--- src/rtl/cu_seq_pkg.sv ---
// Shared definitions for the cu_seq control unit: state encodings, opcodes
// and ALU operation codes used by cu_seq_param and its flag register.
package cu_seq_pkg;

    localparam logic [3:0] OP_ADD  = 4'd0;
    localparam logic [3:0] OP_SUB  = 4'd1;
    localparam logic [3:0] OP_CMP  = 4'd2;
    localparam logic [3:0] OP_MOV  = 4'd3;
    localparam logic [3:0] OP_SHL  = 4'd4;
    localparam logic [3:0] OP_SHR  = 4'd5;
    localparam logic [3:0] OP_INC  = 4'd6;
    localparam logic [3:0] OP_DEC  = 4'd7;
    localparam logic [3:0] OP_LD   = 4'd8;
    localparam logic [3:0] OP_STO  = 4'd9;
    localparam logic [3:0] OP_LDI  = 4'd10;
    localparam logic [3:0] OP_HALT = 4'd11;
    localparam logic [3:0] OP_JE   = 4'd12;
    localparam logic [3:0] OP_JNE  = 4'd13;
    localparam logic [3:0] OP_JC   = 4'd14;
    localparam logic [3:0] OP_JMP  = 4'd15;

    // Execute states share their encoding with the opcode (MSB clear), so
    // DECODE can jump straight to {1'b0, opcode}.
    localparam logic [4:0] ENC_ADD     = {1'b0, OP_ADD};
    localparam logic [4:0] ENC_SUB     = {1'b0, OP_SUB};
    localparam logic [4:0] ENC_CMP     = {1'b0, OP_CMP};
    localparam logic [4:0] ENC_MOV     = {1'b0, OP_MOV};
    localparam logic [4:0] ENC_SHL     = {1'b0, OP_SHL};
    localparam logic [4:0] ENC_SHR     = {1'b0, OP_SHR};
    localparam logic [4:0] ENC_INC     = {1'b0, OP_INC};
    localparam logic [4:0] ENC_DEC     = {1'b0, OP_DEC};
    localparam logic [4:0] ENC_LD      = {1'b0, OP_LD};
    localparam logic [4:0] ENC_STO     = {1'b0, OP_STO};
    localparam logic [4:0] ENC_LDI     = {1'b0, OP_LDI};
    localparam logic [4:0] ENC_HALT    = {1'b0, OP_HALT};
    localparam logic [4:0] ENC_JE      = {1'b0, OP_JE};
    localparam logic [4:0] ENC_JNE     = {1'b0, OP_JNE};
    localparam logic [4:0] ENC_JC      = {1'b0, OP_JC};
    localparam logic [4:0] ENC_JMP     = {1'b0, OP_JMP};
    localparam logic [4:0] ENC_RESET   = 5'd16;
    localparam logic [4:0] ENC_FETCH   = 5'd17;
    localparam logic [4:0] ENC_DECODE  = 5'd18;
    localparam logic [4:0] ENC_ILLEGAL = 5'd19;

    typedef enum logic [4:0] {
        ST_ADD     = ENC_ADD,
        ST_SUB     = ENC_SUB,
        ST_CMP     = ENC_CMP,
        ST_MOV     = ENC_MOV,
        ST_SHL     = ENC_SHL,
        ST_SHR     = ENC_SHR,
        ST_INC     = ENC_INC,
        ST_DEC     = ENC_DEC,
        ST_LD      = ENC_LD,
        ST_STO     = ENC_STO,
        ST_LDI     = ENC_LDI,
        ST_HALT    = ENC_HALT,
        ST_JE      = ENC_JE,
        ST_JNE     = ENC_JNE,
        ST_JC      = ENC_JC,
        ST_JMP     = ENC_JMP,
        ST_RESET   = ENC_RESET,
        ST_FETCH   = ENC_FETCH,
        ST_DECODE  = ENC_DECODE,
        ST_ILLEGAL = ENC_ILLEGAL
    } state_t;

    localparam logic [2:0] ALU_PASS = 3'd0;
    localparam logic [2:0] ALU_MEM  = 3'd1;
    localparam logic [2:0] ALU_ADD  = 3'd2;
    localparam logic [2:0] ALU_SUB  = 3'd3;
    localparam logic [2:0] ALU_INC  = 3'd4;
    localparam logic [2:0] ALU_DEC  = 3'd5;
    localparam logic [2:0] ALU_SHR  = 3'd6;
    localparam logic [2:0] ALU_SHL  = 3'd7;

endpackage

--- src/rtl/cu_seq_flags.sv ---
// Processor status flags (N, Z, C) captured from the ALU when ld_en is high.
module cu_seq_flags (
    input  logic clk,
    input  logic reset,
    input  logic ld_en,
    input  logic n,
    input  logic z,
    input  logic c,
    output logic ps_n,
    output logic ps_z,
    output logic ps_c
);

    // Capture the ALU flags at the end of a flag-setting instruction, else hold.
    always_ff @(posedge clk or posedge reset) begin
        if (reset) begin
            {ps_n, ps_z, ps_c} <= 3'b000;
        end else if (ld_en) begin
            {ps_n, ps_z, ps_c} <= {n, z, c};
        end
    end

endmodule

--- src/rtl/cu_seq_param.sv ---
// Multi-cycle control sequencer: FETCH, DECODE, one execute state per opcode.
// Optional macro CU_SEQ_MEM_WAIT_EN: when defined, FETCH/LD/STO/LDI stall
// until mem_rdy; when undefined, mem_rdy is ignored and memory is always ready.
module cu_seq_param
    import cu_seq_pkg::*;
#(
    parameter int          RA_W         = 3,
    parameter int          ALU_W        = 4,
    parameter logic [15:0] ILLEGAL_MASK = 16'h0000
) (
    input  logic             clk,
    input  logic             reset,
    input  logic [15:0]      ir,
    input  logic             n,
    input  logic             z,
    input  logic             c,
    input  logic             mem_rdy,
    input  logic             resume,
    output logic [RA_W-1:0]  w_adr,
    output logic [RA_W-1:0]  r_adr,
    output logic [RA_W-1:0]  s_adr,
    output logic             adr_sel,
    output logic             s_sel,
    output logic             pc_ld,
    output logic             pc_inc,
    output logic             pc_sel,
    output logic             ir_ld,
    output logic             mw_en,
    output logic             rw_en,
    output logic [ALU_W-1:0] alu_op,
    output logic [7:0]       status,
    output logic             halted,
    output logic             trap
);

    generate
        if (RA_W < 1 || 3 * RA_W > 12) begin : g_bad_ra_w
            $error("cu_seq_param: RA_W must satisfy 1 <= RA_W and 3*RA_W <= 12");
        end
        if (ALU_W < 4) begin : g_bad_alu_w
            $error("cu_seq_param: ALU_W must be at least 4");
        end
    endgenerate

    state_t          state;
    state_t          next_state;
    logic            mem_ok;
    logic            flag_ld;
    logic            ps_n;
    logic            ps_z;
    logic            ps_c;
    logic [3:0]      opcode;
    logic [RA_W-1:0] fld_w;
    logic [RA_W-1:0] fld_r;
    logic [RA_W-1:0] fld_s;
    logic [7:0]      exec_status;
    logic            unused_ir;

    assign opcode      = ir[15:12];
    assign fld_w       = ir[3*RA_W-1:2*RA_W];
    assign fld_r       = ir[2*RA_W-1:RA_W];
    assign fld_s       = ir[RA_W-1:0];
    assign exec_status = {ps_n, ps_z, ps_c, 1'b0, opcode};
    assign unused_ir   = ^ir;

`ifdef CU_SEQ_MEM_WAIT_EN
    assign mem_ok = mem_rdy;
`else
    logic unused_mem_rdy;
    assign unused_mem_rdy = mem_rdy;
    assign mem_ok         = 1'b1;
`endif

    cu_seq_flags u_flags (
        .clk   (clk),
        .reset (reset),
        .ld_en (flag_ld),
        .n     (n),
        .z     (z),
        .c     (c),
        .ps_n  (ps_n),
        .ps_z  (ps_z),
        .ps_c  (ps_c)
    );

    // State register; reset returns to RESET from anywhere, even mid-wait.
    always_ff @(posedge clk or posedge reset) begin
        if (reset) begin
            state <= ST_RESET;
        end else begin
            state <= next_state;
        end
    end

    // Next-state sequencing, including memory stalls and the HALT/ILLEGAL sinks.
    always_comb begin
        next_state = state;
        case (state)
            ST_RESET:   next_state = ST_FETCH;
            ST_FETCH:   if (mem_ok) next_state = ST_DECODE;
            ST_DECODE:  begin
                if (ILLEGAL_MASK[opcode]) begin
                    next_state = ST_ILLEGAL;
                end else begin
                    next_state = state_t'({1'b0, opcode});
                end
            end
            ST_LD, ST_STO, ST_LDI: if (mem_ok) next_state = ST_FETCH;
            ST_HALT:    if (resume) next_state = ST_FETCH;
            ST_ILLEGAL: next_state = ST_ILLEGAL;
            default:    next_state = ST_FETCH;
        endcase
    end

    // Moore control word per state; memory-side strobes qualified by mem_ok.
    always_comb begin
        w_adr   = '0;
        r_adr   = '0;
        s_adr   = '0;
        adr_sel = 1'b0;
        s_sel   = 1'b0;
        pc_ld   = 1'b0;
        pc_inc  = 1'b0;
        pc_sel  = 1'b0;
        ir_ld   = 1'b0;
        mw_en   = 1'b0;
        rw_en   = 1'b0;
        alu_op  = '0;
        status  = exec_status;
        halted  = 1'b0;
        trap    = 1'b0;
        flag_ld = 1'b0;
        case (state)
            ST_RESET:   status = 8'hFF;
            ST_FETCH:   begin
                status = 8'h80;
                ir_ld  = mem_ok;
                pc_inc = mem_ok;
            end
            ST_DECODE:  status = 8'hC0;
            ST_ILLEGAL: begin
                status = 8'hF0;
                trap   = 1'b1;
            end
            ST_ADD:     begin
                w_adr = fld_w; r_adr = fld_r; s_adr = fld_s;
                rw_en = 1'b1; alu_op = ALU_W'(ALU_ADD); flag_ld = 1'b1;
            end
            ST_SUB:     begin
                w_adr = fld_w; r_adr = fld_r; s_adr = fld_s;
                rw_en = 1'b1; alu_op = ALU_W'(ALU_SUB); flag_ld = 1'b1;
            end
            ST_CMP:     begin
                r_adr = fld_r; s_adr = fld_s;
                alu_op = ALU_W'(ALU_SUB); flag_ld = 1'b1;
            end
            ST_MOV:     begin
                w_adr = fld_w; r_adr = fld_s; rw_en = 1'b1; alu_op = ALU_W'(ALU_PASS);
            end
            ST_SHL:     begin
                w_adr = fld_w; r_adr = fld_s; rw_en = 1'b1;
                alu_op = ALU_W'(ALU_SHL); flag_ld = 1'b1;
            end
            ST_SHR:     begin
                w_adr = fld_w; r_adr = fld_s; rw_en = 1'b1;
                alu_op = ALU_W'(ALU_SHR); flag_ld = 1'b1;
            end
            ST_INC:     begin
                w_adr = fld_w; r_adr = fld_s; rw_en = 1'b1;
                alu_op = ALU_W'(ALU_INC); flag_ld = 1'b1;
            end
            ST_DEC:     begin
                w_adr = fld_w; r_adr = fld_s; rw_en = 1'b1;
                alu_op = ALU_W'(ALU_DEC); flag_ld = 1'b1;
            end
            ST_LD:      begin
                w_adr = fld_w; r_adr = fld_s; adr_sel = 1'b1; s_sel = 1'b1;
                rw_en = mem_ok; alu_op = ALU_W'(ALU_MEM);
            end
            ST_STO:     begin
                r_adr = fld_w; s_adr = fld_s; adr_sel = 1'b1;
                mw_en = mem_ok; alu_op = ALU_W'(ALU_MEM);
            end
            ST_LDI:     begin
                w_adr = fld_w; s_sel = 1'b1; pc_inc = mem_ok; rw_en = mem_ok;
            end
            ST_HALT:    begin
                halted = 1'b1; alu_op = '1;
            end
            ST_JE:      pc_ld = ps_z;
            ST_JNE:     pc_ld = ~ps_z;
            ST_JC:      pc_ld = ps_c;
            ST_JMP:     begin
                r_adr = fld_s; pc_ld = 1'b1; pc_sel = 1'b1;
            end
            default:    status = 8'hFF;
        endcase
    end

endmodule

--- config.mk ---
export PLATFORM = ihp-sg13g2
export DESIGN_NAME = cu_seq_param
export DESIGN_NICKNAME = d
export VERILOG_FILES = /design/src/rtl/cu_seq_pkg.sv /design/src/rtl/cu_seq_flags.sv /design/src/rtl/cu_seq_param.sv
export SDC_FILE = /design/constraint.sdc
export NUM_CORES = 1
export LEC_CHECK = 0
export BUFFER_PORTS_ARGS = -buffer_cell sg13g2_buf_2
export CORE_AREA = 18 18 88 91
export CTS_CLUSTER_DIAMETER = 30
export DETAILED_ROUTE_END_ITERATION = 10
export DIE_AREA = 0 0 106 109
export GPL_TIMING_DRIVEN = 0
export HOLD_SLACK_MARGIN = 0.12
export REMOVE_ABC_BUFFERS = 1
export SYNTH_ARGS = -nofsm -noshare
export SYNTH_HDL_FRONTEND = slang
export SYNTH_HIERARCHICAL = 1
export SYNTH_SLANG_ARGS = --single-unit
--- constraint.sdc ---
create_clock -name clk -period 1.31 [get_ports clk]
set_input_delay 0.262 -clock clk [delete_from_list [all_inputs] [get_ports clk]]
set_output_delay 0.262 -clock clk [all_outputs]
set_load 0.03 [all_outputs]
# After elaboration in Yosys (flattened, before gate mapping)
# Memory sizes are Yosys's and may differ from the RTL's.
# Cells that the tools add are included.
[classes]
n_lt_le_gt_ge = 1
eq_ne = 19
mux = 20
bitwise = 1
n_reduce_logical = 11
[op_table]
columns = ["cell", "n"]
rows = [
  ["== test 5 x 4 -> 1 bit (second input constant)", 8],
  ["one-hot mux 4 bit (8 select lines)", 1],
  ["one-hot mux 8 bit (4 select lines)", 1],
  ["== test 5 x 3 -> 1 bit (second input constant)", 4],
  ["one-hot mux 5 bit (4 select lines)", 1],
  ["OR reduction 16 bit", 1],
  ["== test 5 bit (second input constant)", 3],
  ["OR reduction 7 bit", 2],
  ["two-way mux 1 bit", 11],
  ["== test 5 x 2 -> 1 bit (second input constant)", 2],
  ["two-way mux 5 bit", 2],
  ["one-hot mux 3 bit (3 select lines)", 1],
  ["OR reduction 9 bit", 1],
  ["OR reduction 2 bit", 4],
  ["two-way mux 3 bit", 2],
  ["== test 5 x 1 -> 1 bit (second input constant)", 1],
  ["logical NOT 5 bit", 1],
  ["< comparator 4 x 5 -> 1 bit (second input constant)", 1],
  ["one-hot mux 1 bit (4 select lines)", 1],
  ["OR reduction 4 bit", 1],
  ["OR reduction 3 bit", 1],
  ["!= test 2 bit (second input constant)", 1],
  ["NOT 1 bit", 1],
]
[totals]
register_bits = 8
mem_bits_ro = 16
input_bits = 23
output_inout_bits = 31
elab_cells = 57
mem_count = 1
[mem_list]
columns = ["memory", "words", "word_bits", "rd", "rd_ports_with_merged_regs", "wr", "line_no", "source"]
rows = [
  ["(no name shown)", 16, 1, 1, 0, 0, "cu_seq_param.sv:102", "if (ILLEGAL_MASK[opcode]) begin"],
]

# Depth between registers and ports, before layout
# Gate-level depths: netlist of run 1.
[depth]
ltp_word = 4
depth_mapped = 5
depth_no_buf = 4

# Modules after synthesis
# The synthesis of run 1 kept the hierarchy.
[modules_own_cells]
columns = ["mod", "n_inst", "cells_each", "area_each_um2", "seq_area_each_um2"]
rows = [
  ["cu_seq_param", 1, 108, 1184.8, 244.9],
  ["cu_seq_flags", 1, 7, 206.8, 147.0],
]

# Least setup slack after synthesis of run 1
# Ideal clock, no wire load.
[synth_timing]
kind = "reg-to-output"
startpoint = "register state[2]"
endpoint = "output pc_inc"
arrival_time_ns = 0.948
required_time_ns = 1.048
slack_ns = 0.100
path_stages_with_launch = 5
n_path_buf = 1
cell_sequence = "dfrbpq_1 or3_1 buf_1 nor2_1 a21o_1"
[synth_via]
elab_chain_len = 3
word_cells_on_any_way = 4
classes_between = "2 x eq/ne; 1 x mux; 1 x reduce/logical"
[synth_rtl]
columns = ["item", "line_no", "source"]
rows = [
  ["start, declared", "cu_seq_param.sv:45", "state_t state;"],
  ["start signal, assigned", "cu_seq_param.sv:91", "state <= next_state;"],
  ["== test 5 x 4 -> 1 bit / == test 5 bit (equally long branches)", "cu_seq_param.sv:133", "case (state)"],
  ["OR reduction 2 bit (no line) *", "-", ""],
  ["two-way mux 1 bit *", "cu_seq_param.sv:133", ""],
  ["end, declared", "cu_seq_param.sv:25", "output logic pc_inc,"],
]
# Every way passes the cells marked *; elsewhere a longest branch is shown, timed or not.

# Worst setup path after layout of run 1
[layout_timing]
startpoint = "register state[0]"
endpoint = "output r_adr[1]"
[layout_via]
elab_chain_len = 3
word_cells_on_any_way = 14
classes_between = "10 x eq/ne; 1 x mux; 3 x reduce/logical"
[layout_rtl]
columns = ["item", "line_no", "source"]
rows = [
  ["== test 5 x 4 -> 1 bit (tied with other cells)", "cu_seq_param.sv:133", ""],
  ["OR reduction 7 bit (no line) / OR reduction 3 bit (equally long branches)", "-", ""],
  ["one-hot mux 3 bit (3 select lines) *", "cu_seq_param.sv:133", ""],
  ["end, declared", "cu_seq_param.sv:20", "output logic [RA_W-1:0] r_adr,"],
]
# Marked as above.

==> results.sh, run 1 <==
export IMPL_drv_fanout=0
export IMPL_overflow=0
export IMPL_fin_tns_setup_ns=-0.0684
export IMPL_fp_dieH_um=109
export IMPL_path_buf_inv=3
export IMPL_max_slew_margin_pct=90.8
export IMPL_synth_cell_types=27
export IMPL_yosysSeqAreaShare_pct=28.2
export IMPL_start_util_pct=27.8
export IMPL_drtAntennaViolNets=0
export IMPL_vias=1031
export IMPL_p_int_w=0.00125
export IMPL_cp_start_kind="flop"
export IMPL_synth_comb_area_leader="simple AND/OR/NAND/NOR gates"
export IMPL_utilization_pct=44.9
export IMPL_holdCritPathClass="input pin to flop"
export IMPL_hold_depth=3
export IMPL_outcome="complete, but fails checks"
export IMPL_hold_viol_final=0
export IMPL_rsz0062_at_grt="true"
export IMPL_ys_top_cells_by_area="dfrbpq_1, o21ai_1, nor2_1"
export IMPL_p_seq_share_pct=23.8
export IMPL_crit_type="flop to primary output"
export IMPL_cp_cell_sequence="buf_8, buf_1, nand2b_1, or2_1, o21ai_1, a21o_1, buf_8"
export IMPL_dp_final_hpwl_mm=3.25
export IMPL_drive_gt1_share_pct=38.9
export IMPL_die_area_mm2=0.0116
export IMPL_route_metal3_wl_mm=1.69
export IMPL_final_nets=215
export IMPL_routedWlPerCell_um=22.7
export IMPL_die_x_um=106
export IMPL_gp_congestion=0.520
export IMPL_yosys_mux_area_fraction_pct=6.52
export IMPL_synthSimpleGateAreaFrac_pct=35.1
export IMPL_pwr_share_clk_pct=6.0
export IMPL_grt_max_degree=9
export IMPL_slew_viol_final=0
export IMPL_dr_pass1_iters=4
export IMPL_cts_path_max_buffers=2
export IMPL_worstMarginPinSlew_ns=0.231
export IMPL_synthToLayoutAreaGrowth_pct=61.1
export IMPL_layout_setup_ws_ns=-0.0426
export IMPL_fin_skew_ns=0.00139
export IMPL_drt_iter0_markers=67
export IMPL_worst_path_max_fanout=7
export IMPL_slowest_stage="dfrbpq_2"
export IMPL_path_common_cell="buf_8"
export IMPL_synth_top_flop_cell="dfrbpq_1"
export IMPL_clk_latency_ns=0.16
export IMPL_min_period_over_period_pct=103
export IMPL_swShare_pct=43.1
export IMPL_num_antenna_cells=0
export IMPL_cts_made_buffers=3
export IMPL_ir_drop_mv=11.6
export IMPL_topRoutingLayerUsed="Metal4"
export IMPL_pin_count=54
export IMPL_synth_xor_area_share_pct=2.09
export IMPL_grt_pass1_wl_mm=6.25
export IMPL_core_area_mm2=0.00500
export IMPL_synth_warning_count=4
export IMPL_synthTopCellsByCount="inv_1, nor2_1, o21ai_1, a21oi_1, and2_1"
export IMPL_pwr_density_cell_mw_per_mm2=977
export IMPL_avgSynthCellArea_um2=12.1
export IMPL_antenna_found_initial=0
export IMPL_grt_pass1_vias=952
export IMPL_synth_compound_area_share_pct=17.6
export IMPL_path_depth=7
export IMPL_ys_seq_elements=8
export IMPL_pwr_share_comb_pct=70.1
export IMPL_cts_tree="built"
export IMPL_worst_path_largest_cell_delay_ns=0.21
export IMPL_setup_viol=3
export IMPL_vias_per_cell=5.43
export IMPL_max_cap_violations=0
export IMPL_htree_levels=1
export IMPL_grt_usage_pct=4.86
export IMPL_critPathTopFamily="buffers and inverters"
export IMPL_synth_top_area_cell="dfrbpq_1"
export IMPL_yosysMostFrequentCell="inv_1"
export IMPL_power_leakage_nw=189
export IMPL_holdBufCountCts=0
export IMPL_critical_path_arrival_ns=1.09
export IMPL_metal2_length_mm=2.55
export IMPL_critPathCaptureType="primary output"
export IMPL_clock_fmax_mhz=739
export IMPL_ctsRootBufferMaster="buf_4"
export IMPL_failed_checks="setup timing"
export IMPL_wl_metal4_um=78
export IMPL_fin_crit_ns=1.35
export IMPL_syn_area_mm2=0.00139
export IMPL_r2r_cells=6
export IMPL_syn_inst=115
export IMPL_switchingPower_w=0.000944
export IMPL_numPortBuffers=49
export IMPL_nWellTaps=0
export IMPL_wl_mm=4.32
export IMPL_num_rows=19
export IMPL_clk_pin_slew_worst_paths_ns=0.03
export IMPL_synth_top_cell_area_share_pct=28.2
export IMPL_cp_required_ns=1.05
export IMPL_drc=0
export IMPL_numClockSinks=8
[per-stage QoR]
| step | area, um^2 | worst slack, ns | hold WS (ns) | cells | power (W) |
|---|---|---|---|---|---|
| after detailed placement | 1860 | -0.132 | 0.310 | 169 | 0.00173 |
| after floorplan | 1320 | -0.0380 | 0.297 | 107 | 0.00130 |
| after global placement | 1770 | -0.201 | 0.307 | 156 | 0.00167 |
| after CTS | 2120 | -0.00918 | 0.273 | 180 | 0.00209 |
| final | 2240 | -0.0426 | 0.280 | 190 | 0.00219 |
| after global routing | 2240 | -0.117 | 0.297 | 190 | 0.00232 |
[cell families after synthesis]
group	after synthesis
compound gates	25
xor+xnor	2
buf+inv	22
flops	8
mux	5
simple gates	53
[cells in the final DEF, fill, tap and decap left out]
master,n
buf_2,45
buf_1,22
inv_1,14
o21ai_1,11
buf_8,10
nor2_1,9
and2_1,9
a21oi_1,8
nand2b_1,7
buf_4,6
nor2_2,5
mux2_1,5
a21o_1,5
dfrbpq_2,5
nand3_1,4
nand2_1,3
nand4_1,3
dfrbpq_1,3
nor3_1,2
or2_1,2
xor2_1,2
and3_1,2
or3_2,1
nor4_1,1
nand3b_1,1
nand2_2,1
nor2b_1,1
and4_1,1
or4_1,1
a21oi_2,1
[tightest hold or removal path: stages]
cell and delay (ns):
buf_2 0.06, inv_1 0.04, nor4_1 0.04
[final timing paths]
kind,from,to,slack (ns)
hold reg to reg,u_flags/ps_n,u_flags/ps_n,0.32
max in group asynchronous,reset,state[1],0.89
min in group asynchronous,reset,u_flags/ps_z,0.35
setup / recovery,state[0],r_adr[1],-0.04
hold / removal,ir[14],state[2],0.28
setup reg to reg,state[2],u_flags/ps_c,0.21
[cell type report]
| type | count | area (um^2) |
|---|---|---|
| Clock buffer | 3 | 43.5 |
| Fill cell | 314 | 2760 |
| Inverter | 14 | 76.2 |
| Multi-Input combinational cell | 85 | 875 |
| Sequential cell | 8 | 401 |
| Timing Repair Buffer | 80 | 847 |
[power by group through the flow]
| stage | Combinational [W] | Sequential [W] | Clock (W) |
|---|---|---|---|
| 2_1_floorplan | 0.000743 | 0.000559 | 0 |
| 3_3_place_gp | 0.00107 | 0.000600 | 0 |
| 3_5_place_dp | 0.00125 | 0.000488 | 0 |
| 4_1_cts | 0.00143 | 0.000523 | 0.000134 |
| 5_1_grt | 0.00164 | 0.000532 | 0.000145 |
| 6_report | 0.00154 | 0.000522 | 0.000132 |
[layer usage]
layer / GRT usage, % / vias up
Metal4: 0 / 0
Metal3: 7.30 / 22
Metal5: 0 / -
Metal2: 12.7 / 469
Metal1: - / 540
[flip-flops by register name, indices dropped and copies added, names as in the netlist]
signal	cells
state	5
u_flags/ps_z	1
u_flags/ps_c	1
u_flags/ps_n	1
[timing repair]
item | in CTS | in global routing
setup endpoints to repair | 28 | 12
gates resized for setup | 35 | 8
pin swaps | 9 | 7
setup buffers | 11 | 10
gates cloned | 0 | 0
Note: power is estimated with default switching activity, not from simulation.
==> inputs of run 2 (changes only) <==
==> constraint.sdc (replaced) <==
create_clock -name clk -period 1.2 [get_ports clk]
set_input_delay 0.12 -clock clk [delete_from_list [all_inputs] [get_ports clk]]
set_output_delay 0.12 -clock clk [all_outputs]
set_load 0.03 [all_outputs]
==> results.sh, run 2 (synthesis gave the netlist of run 1 again) <==
export IMPL_antenna_found_initial=0
export IMPL_grt_max_degree=9
export IMPL_slew_viol_final=0
export IMPL_setup_viol=3
export IMPL_critical_path_arrival_ns=1.13
export IMPL_pwr_density_cell_mw_per_mm2=1070
export IMPL_holdWs_ns=0.136
export IMPL_placed_cells=169
export IMPL_total_power_w=0.00237
export IMPL_grt_usage_pct=4.67
export IMPL_start_util_pct=27.8
export IMPL_stdcell_count=187
export IMPL_numClockSinks=8
export IMPL_cts_path_max_buffers=2
export IMPL_clk_pin_slew_worst_paths_ns=0.03
export IMPL_worst_path_max_fanout=8
export IMPL_overflow=0
export IMPL_dp_final_hpwl_mm=3.25
export IMPL_num_antenna_cells=0
export IMPL_critPathCaptureType="primary output"
export IMPL_fin_skew_ns=0.000995
export IMPL_grt_pass1_wl_mm=6.04
export IMPL_pwr_share_clk_pct=6.0
export IMPL_core_area_mm2=0.00500
export IMPL_failed_checks="setup timing"
export IMPL_drv_fanout=0
export IMPL_fp_dieH_um=109
export IMPL_ctsRootBufferMaster="buf_4"
export IMPL_vias=1030
export IMPL_fin_crit_ns=1.25
export IMPL_cp_required_ns=1.08
export IMPL_pwr_share_comb_pct=69.7
export IMPL_final_nets=212
export IMPL_htree_levels=1
export IMPL_numPortBuffers=49
export IMPL_crit_type="flop to primary output"
export IMPL_place_ws_ns=-0.0997
export IMPL_dr_pass1_iters=4
export IMPL_vias_per_cell=5.51
export IMPL_worstMarginPinSlew_ns=0.236
export IMPL_pin_count=54
export IMPL_grt_pass1_vias=935
export IMPL_clock_fmax_mhz=801
export IMPL_max_slew_margin_pct=90.6
export IMPL_p_seq_share_pct=24.3
export IMPL_fin_tns_setup_ns=-0.0565
export IMPL_switchingPower_w=0.00102
export IMPL_swShare_pct=42.9
export IMPL_die_x_um=106
export IMPL_gp_congestion=0.520
export IMPL_clk_latency_ns=0.16
export IMPL_largest_reg_flops=5
export IMPL_routedWlPerCell_um=22.4
export IMPL_wl_mm=4.20
export IMPL_synthToLayoutAreaGrowth_pct=59.2
export IMPL_drt_iter0_markers=62
export IMPL_min_period_over_period_pct=104
export IMPL_drc=0
export IMPL_cp_start_kind="flop"
export IMPL_p_int_w=0.00135
export IMPL_drive_gt1_share_pct=39.0
export IMPL_cts_made_buffers=3
export IMPL_holdBufCountCts=0
export IMPL_hold_viol_final=0
export IMPL_cts_tree="built"
export IMPL_layout_setup_ws_ns=-0.0491
export IMPL_holdCritPathClass="input pin to flop"
export IMPL_layout_common_cells="buf_2, buf_1, inv_1"
export IMPL_outcome="complete, but fails checks"
export IMPL_die_area_mm2=0.0116
export IMPL_rsz0062_at_grt="true"
export IMPL_final_common_cell="buf_2"
export IMPL_regMostFlops="state"
export IMPL_drtAntennaViolNets=0
export IMPL_nWellTaps=0
export IMPL_num_rows=19
export IMPL_max_cap_violations=0
export IMPL_power_leakage_nw=190
export IMPL_ir_drop_mv=7.80
==> run 2: final timing paths <==
kind / start / end / slack [ns] / depth (start not counted)
max: state[4] / r_adr[1] / -0.05 / 6
min: ir[14] / state[2] / 0.14 / 3
max reg2reg: state[4] / state[1] / 0.10 / 7
min reg2reg: u_flags/ps_n / u_flags/ps_n / 0.32 / 1
max in group asynchronous: reset / state[1] / 0.92 / 2
min in group asynchronous: reset / u_flags/ps_z / 0.21 / 2
==> run 2: area by class of cell <==
cell class | count | area (um^2)
Multi-Input combinational cell | 85 | 867
Fill cell | 322 | 2780
Timing Repair Buffer | 77 | 827
Clock buffer | 3 | 43.5
Inverter | 14 | 76.2
Sequential cell | 8 | 401
==> run 2: power by group through the flow <==
stage | logic (W) | registers (W) | clock network (W)
2_1_floorplan | 0.000811 | 0.000611 | 0
3_3_place_gp | 0.00117 | 0.000655 | 0
3_5_place_dp | 0.00136 | 0.000532 | 0
4_1_cts | 0.00147 | 0.000564 | 0.000147
5_1_grt | 0.00177 | 0.000584 | 0.000158
6_report | 0.00165 | 0.000575 | 0.000143
==> run 2: critical path, stage by stage, from the launching register on <==
cell and delay, ns:
dfrbpq_2 0.23, buf_8 0.10, nand3b_1 0.10, or2_1 0.17, o21ai_1 0.14, a21o_1 0.13
buf_8 0.09
==> run 2: timing repair <==
action | 4_1_cts | 5_1_grt
gates resized for setup | 27 | 14
setup buffers | 6 | 12
pin swaps | 4 | 13
setup endpoints to repair | 29 | 11
==> run 2: metal layers <==
layer   wire length [um]  share of wire (%)  track usage (%)
Metal3              1680                 40             7.11
Metal5                 0                  0                0
Metal2              2410                 57             12.1
Metal4               110                2.6                0
==> run 2: per-stage QoR <==
stage,utilization [%],instance area [um^2]
finish,44.3,2220
CTS,40.7,2030
global placement,35.3,1770
global route,44.3,2220
floorplan,-,1320
detailed placement,37.2,1860
==> inputs of run 3 (changes only) <==
- GPL_TIMING_DRIVEN: 0 -> default
==> results.sh, run 3 (synthesis gave the netlist of run 1 again) <==
export IMPL_gp_congestion=0.523
export IMPL_worstHoldStart="ir[14]"
export IMPL_metal2_length_mm=2.17
export IMPL_min_period_over_period_pct=97.1
export IMPL_synthToLayoutAreaGrowth_pct=44.3
export IMPL_fin_skew_ns=0.00278
export IMPL_vias=895
export IMPL_worst_r2r_setup_slack_ns=0.19
export IMPL_cts_tree="built"
export IMPL_r2r_cells=4
export IMPL_drive_gt1_share_pct=36.2
export IMPL_worstMarginPinSlew_ns=0.249
export IMPL_startpoint="state[1]"
export IMPL_dp_final_hpwl_mm=3.19
export IMPL_clk_latency_ns=0.16
export IMPL_stdcell_count=177
export IMPL_numPortBuffers=49
export IMPL_drc=0
export IMPL_core_area_mm2=0.00500
export IMPL_htree_levels=1
export IMPL_holdPathEnd="state[2]"
export IMPL_slowest_stage="dfrbpq_2"
export IMPL_dr_pass1_iters=4
export IMPL_fin_crit_ns=1.17
export IMPL_grt_pass1_wl_mm=5.69
export IMPL_critPathTopFamily="simple AND/OR/NAND/NOR gates"
export IMPL_antenna_found_initial=0
export IMPL_nWellTaps=0
export IMPL_pwr_density_cell_mw_per_mm2=1060
export IMPL_grt_pass1_vias=939
export IMPL_critPathCaptureType="primary output"
export IMPL_vias_per_cell=5.06
export IMPL_cp_required_ns=1.08
export IMPL_layout_common_cells="buf_2, inv_1, nor2_1, buf_1, o21ai_1"
export IMPL_power_leakage_nw=194
export IMPL_outcome="completed"
export IMPL_final_nets=202
export IMPL_crit_type="flop to primary output"
export IMPL_start_util_pct=27.8
export IMPL_route_metal3_wl_mm=1.61
export IMPL_overflow=0
export IMPL_grt_max_degree=9
export IMPL_path_buf_inv=2
export IMPL_ctsRootBufferMaster="buf_4"
export IMPL_routedWlPerCell_um=21.4
export IMPL_wl_metal4_um=10
export IMPL_fp_dieH_um=109
export IMPL_wl_mm=3.79
export IMPL_drtAntennaViolNets=0
export IMPL_r2r_start="state[2]"
export IMPL_final_common_cell="buf_2"
export IMPL_largest_reg_flops=5
export IMPL_slew_viol_final=0
export IMPL_drt_iter0_markers=32
export IMPL_utilization_pct=40.2
export IMPL_holdWs_ns=0.134
export IMPL_grt_usage_pct=4.45
export IMPL_hold_viol_final=0
export IMPL_holdCritPathClass="input pin to flop"
export IMPL_hold_depth=3
export IMPL_regMostFlops="state"
export IMPL_die_area_mm2=0.0116
export IMPL_critical_path_arrival_ns=1.05
export IMPL_num_antenna_cells=0
export IMPL_pin_count=54
export IMPL_drv_fanout=0
export IMPL_die_x_um=106
export IMPL_worstReg2RegEnd="u_flags/ps_n"
export IMPL_place_ws_ns=0.130
export IMPL_setup_viol=0
export IMPL_fin_tns_setup_ns=0
export IMPL_cts_path_max_buffers=2
export IMPL_num_rows=19
export IMPL_clock_fmax_mhz=858
export IMPL_cts_made_buffers=3
export IMPL_worst_path_largest_cell_delay_ns=0.21
export IMPL_clk_pin_slew_worst_paths_ns=0.03
export IMPL_worst_path_max_fanout=8
export IMPL_max_cap_violations=0
export IMPL_layout_setup_ws_ns=0.0345
export IMPL_cp_start_kind="flop"
export IMPL_max_slew_margin_pct=90.1
export IMPL_cp_cell_sequence="buf_8, nand2b_1, or2_1, o21ai_1, a21o_1, buf_4"
export IMPL_placed_cells=170
export IMPL_numClockSinks=8
export IMPL_ir_drop_mv=6.64
[run 3: cell count changes in the layout (fill, tap and decap cells not counted), sizes merged]
cell  change
buf      -10
[run 3: final cells by class]
| class | count | area, um^2 |
|---|---|---|
| fill | 353 | 2990 |
| multi-input combinational | 85 | 856 |
| sequential | 8 | 397 |
| clock buffer | 3 | 43.5 |
| inverter | 14 | 76.2 |
| timing repair buffer | 67 | 635 |
[run 3: per-stage QoR]
step | power [W] | cell area (um^2)
2_1_floorplan | 0.00142 | 1320
3_3_place_gp | 0.00189 | 1870
3_5_place_dp | 0.00190 | 1870
4_1_cts | 0.00206 | 1920
5_1_grt | 0.00229 | 2010
6_report | 0.00213 | 2010
[run 3: power by group]
group,switching (W),total [W],internal (W)
combinational,0.000826,0.00141,0.000581
clock,0.0000605,0.000152,0.0000913
sequential,0.0000653,0.000572,0.000507
[run 3: timing repair]
| action | in CTS | in global routing |
|---|---|---|
| setup endpoints to repair | 10 | 11 |
| hold buffers | 0 | 0 |
| setup buffers | 0 | 4 |
| gates resized for setup | 2 | 12 |
| pin swaps | 0 | 4 |
[run 3: layer usage]
layer / vias up / track usage [%] / share of wire [%]
Metal2: 381 / 10.5 / 57
Metal1: 512 / - / -
Metal4: 0 / 0 / 0.26
Metal3: 2 / 7.56 / 42
Metal5: - / 0 / 0
[run 3: worst max path at each step]
stage                          end  slack (ns)  cells past startpoint
final                     r_adr[0]        0.03                      6
after global routing      r_adr[0]       -0.02                      6
after CTS                 r_adr[1]       0.005                      6
after detailed placement  w_adr[2]        0.13                      6
after global placement    w_adr[2]        0.13                      6
after floorplan             pc_inc      -0.006                      3
[run 3: worst min-delay path, cell delays in order]
cell and delay, ns:
buf_2 0.06, inv_1 0.04, nor4_1 0.04
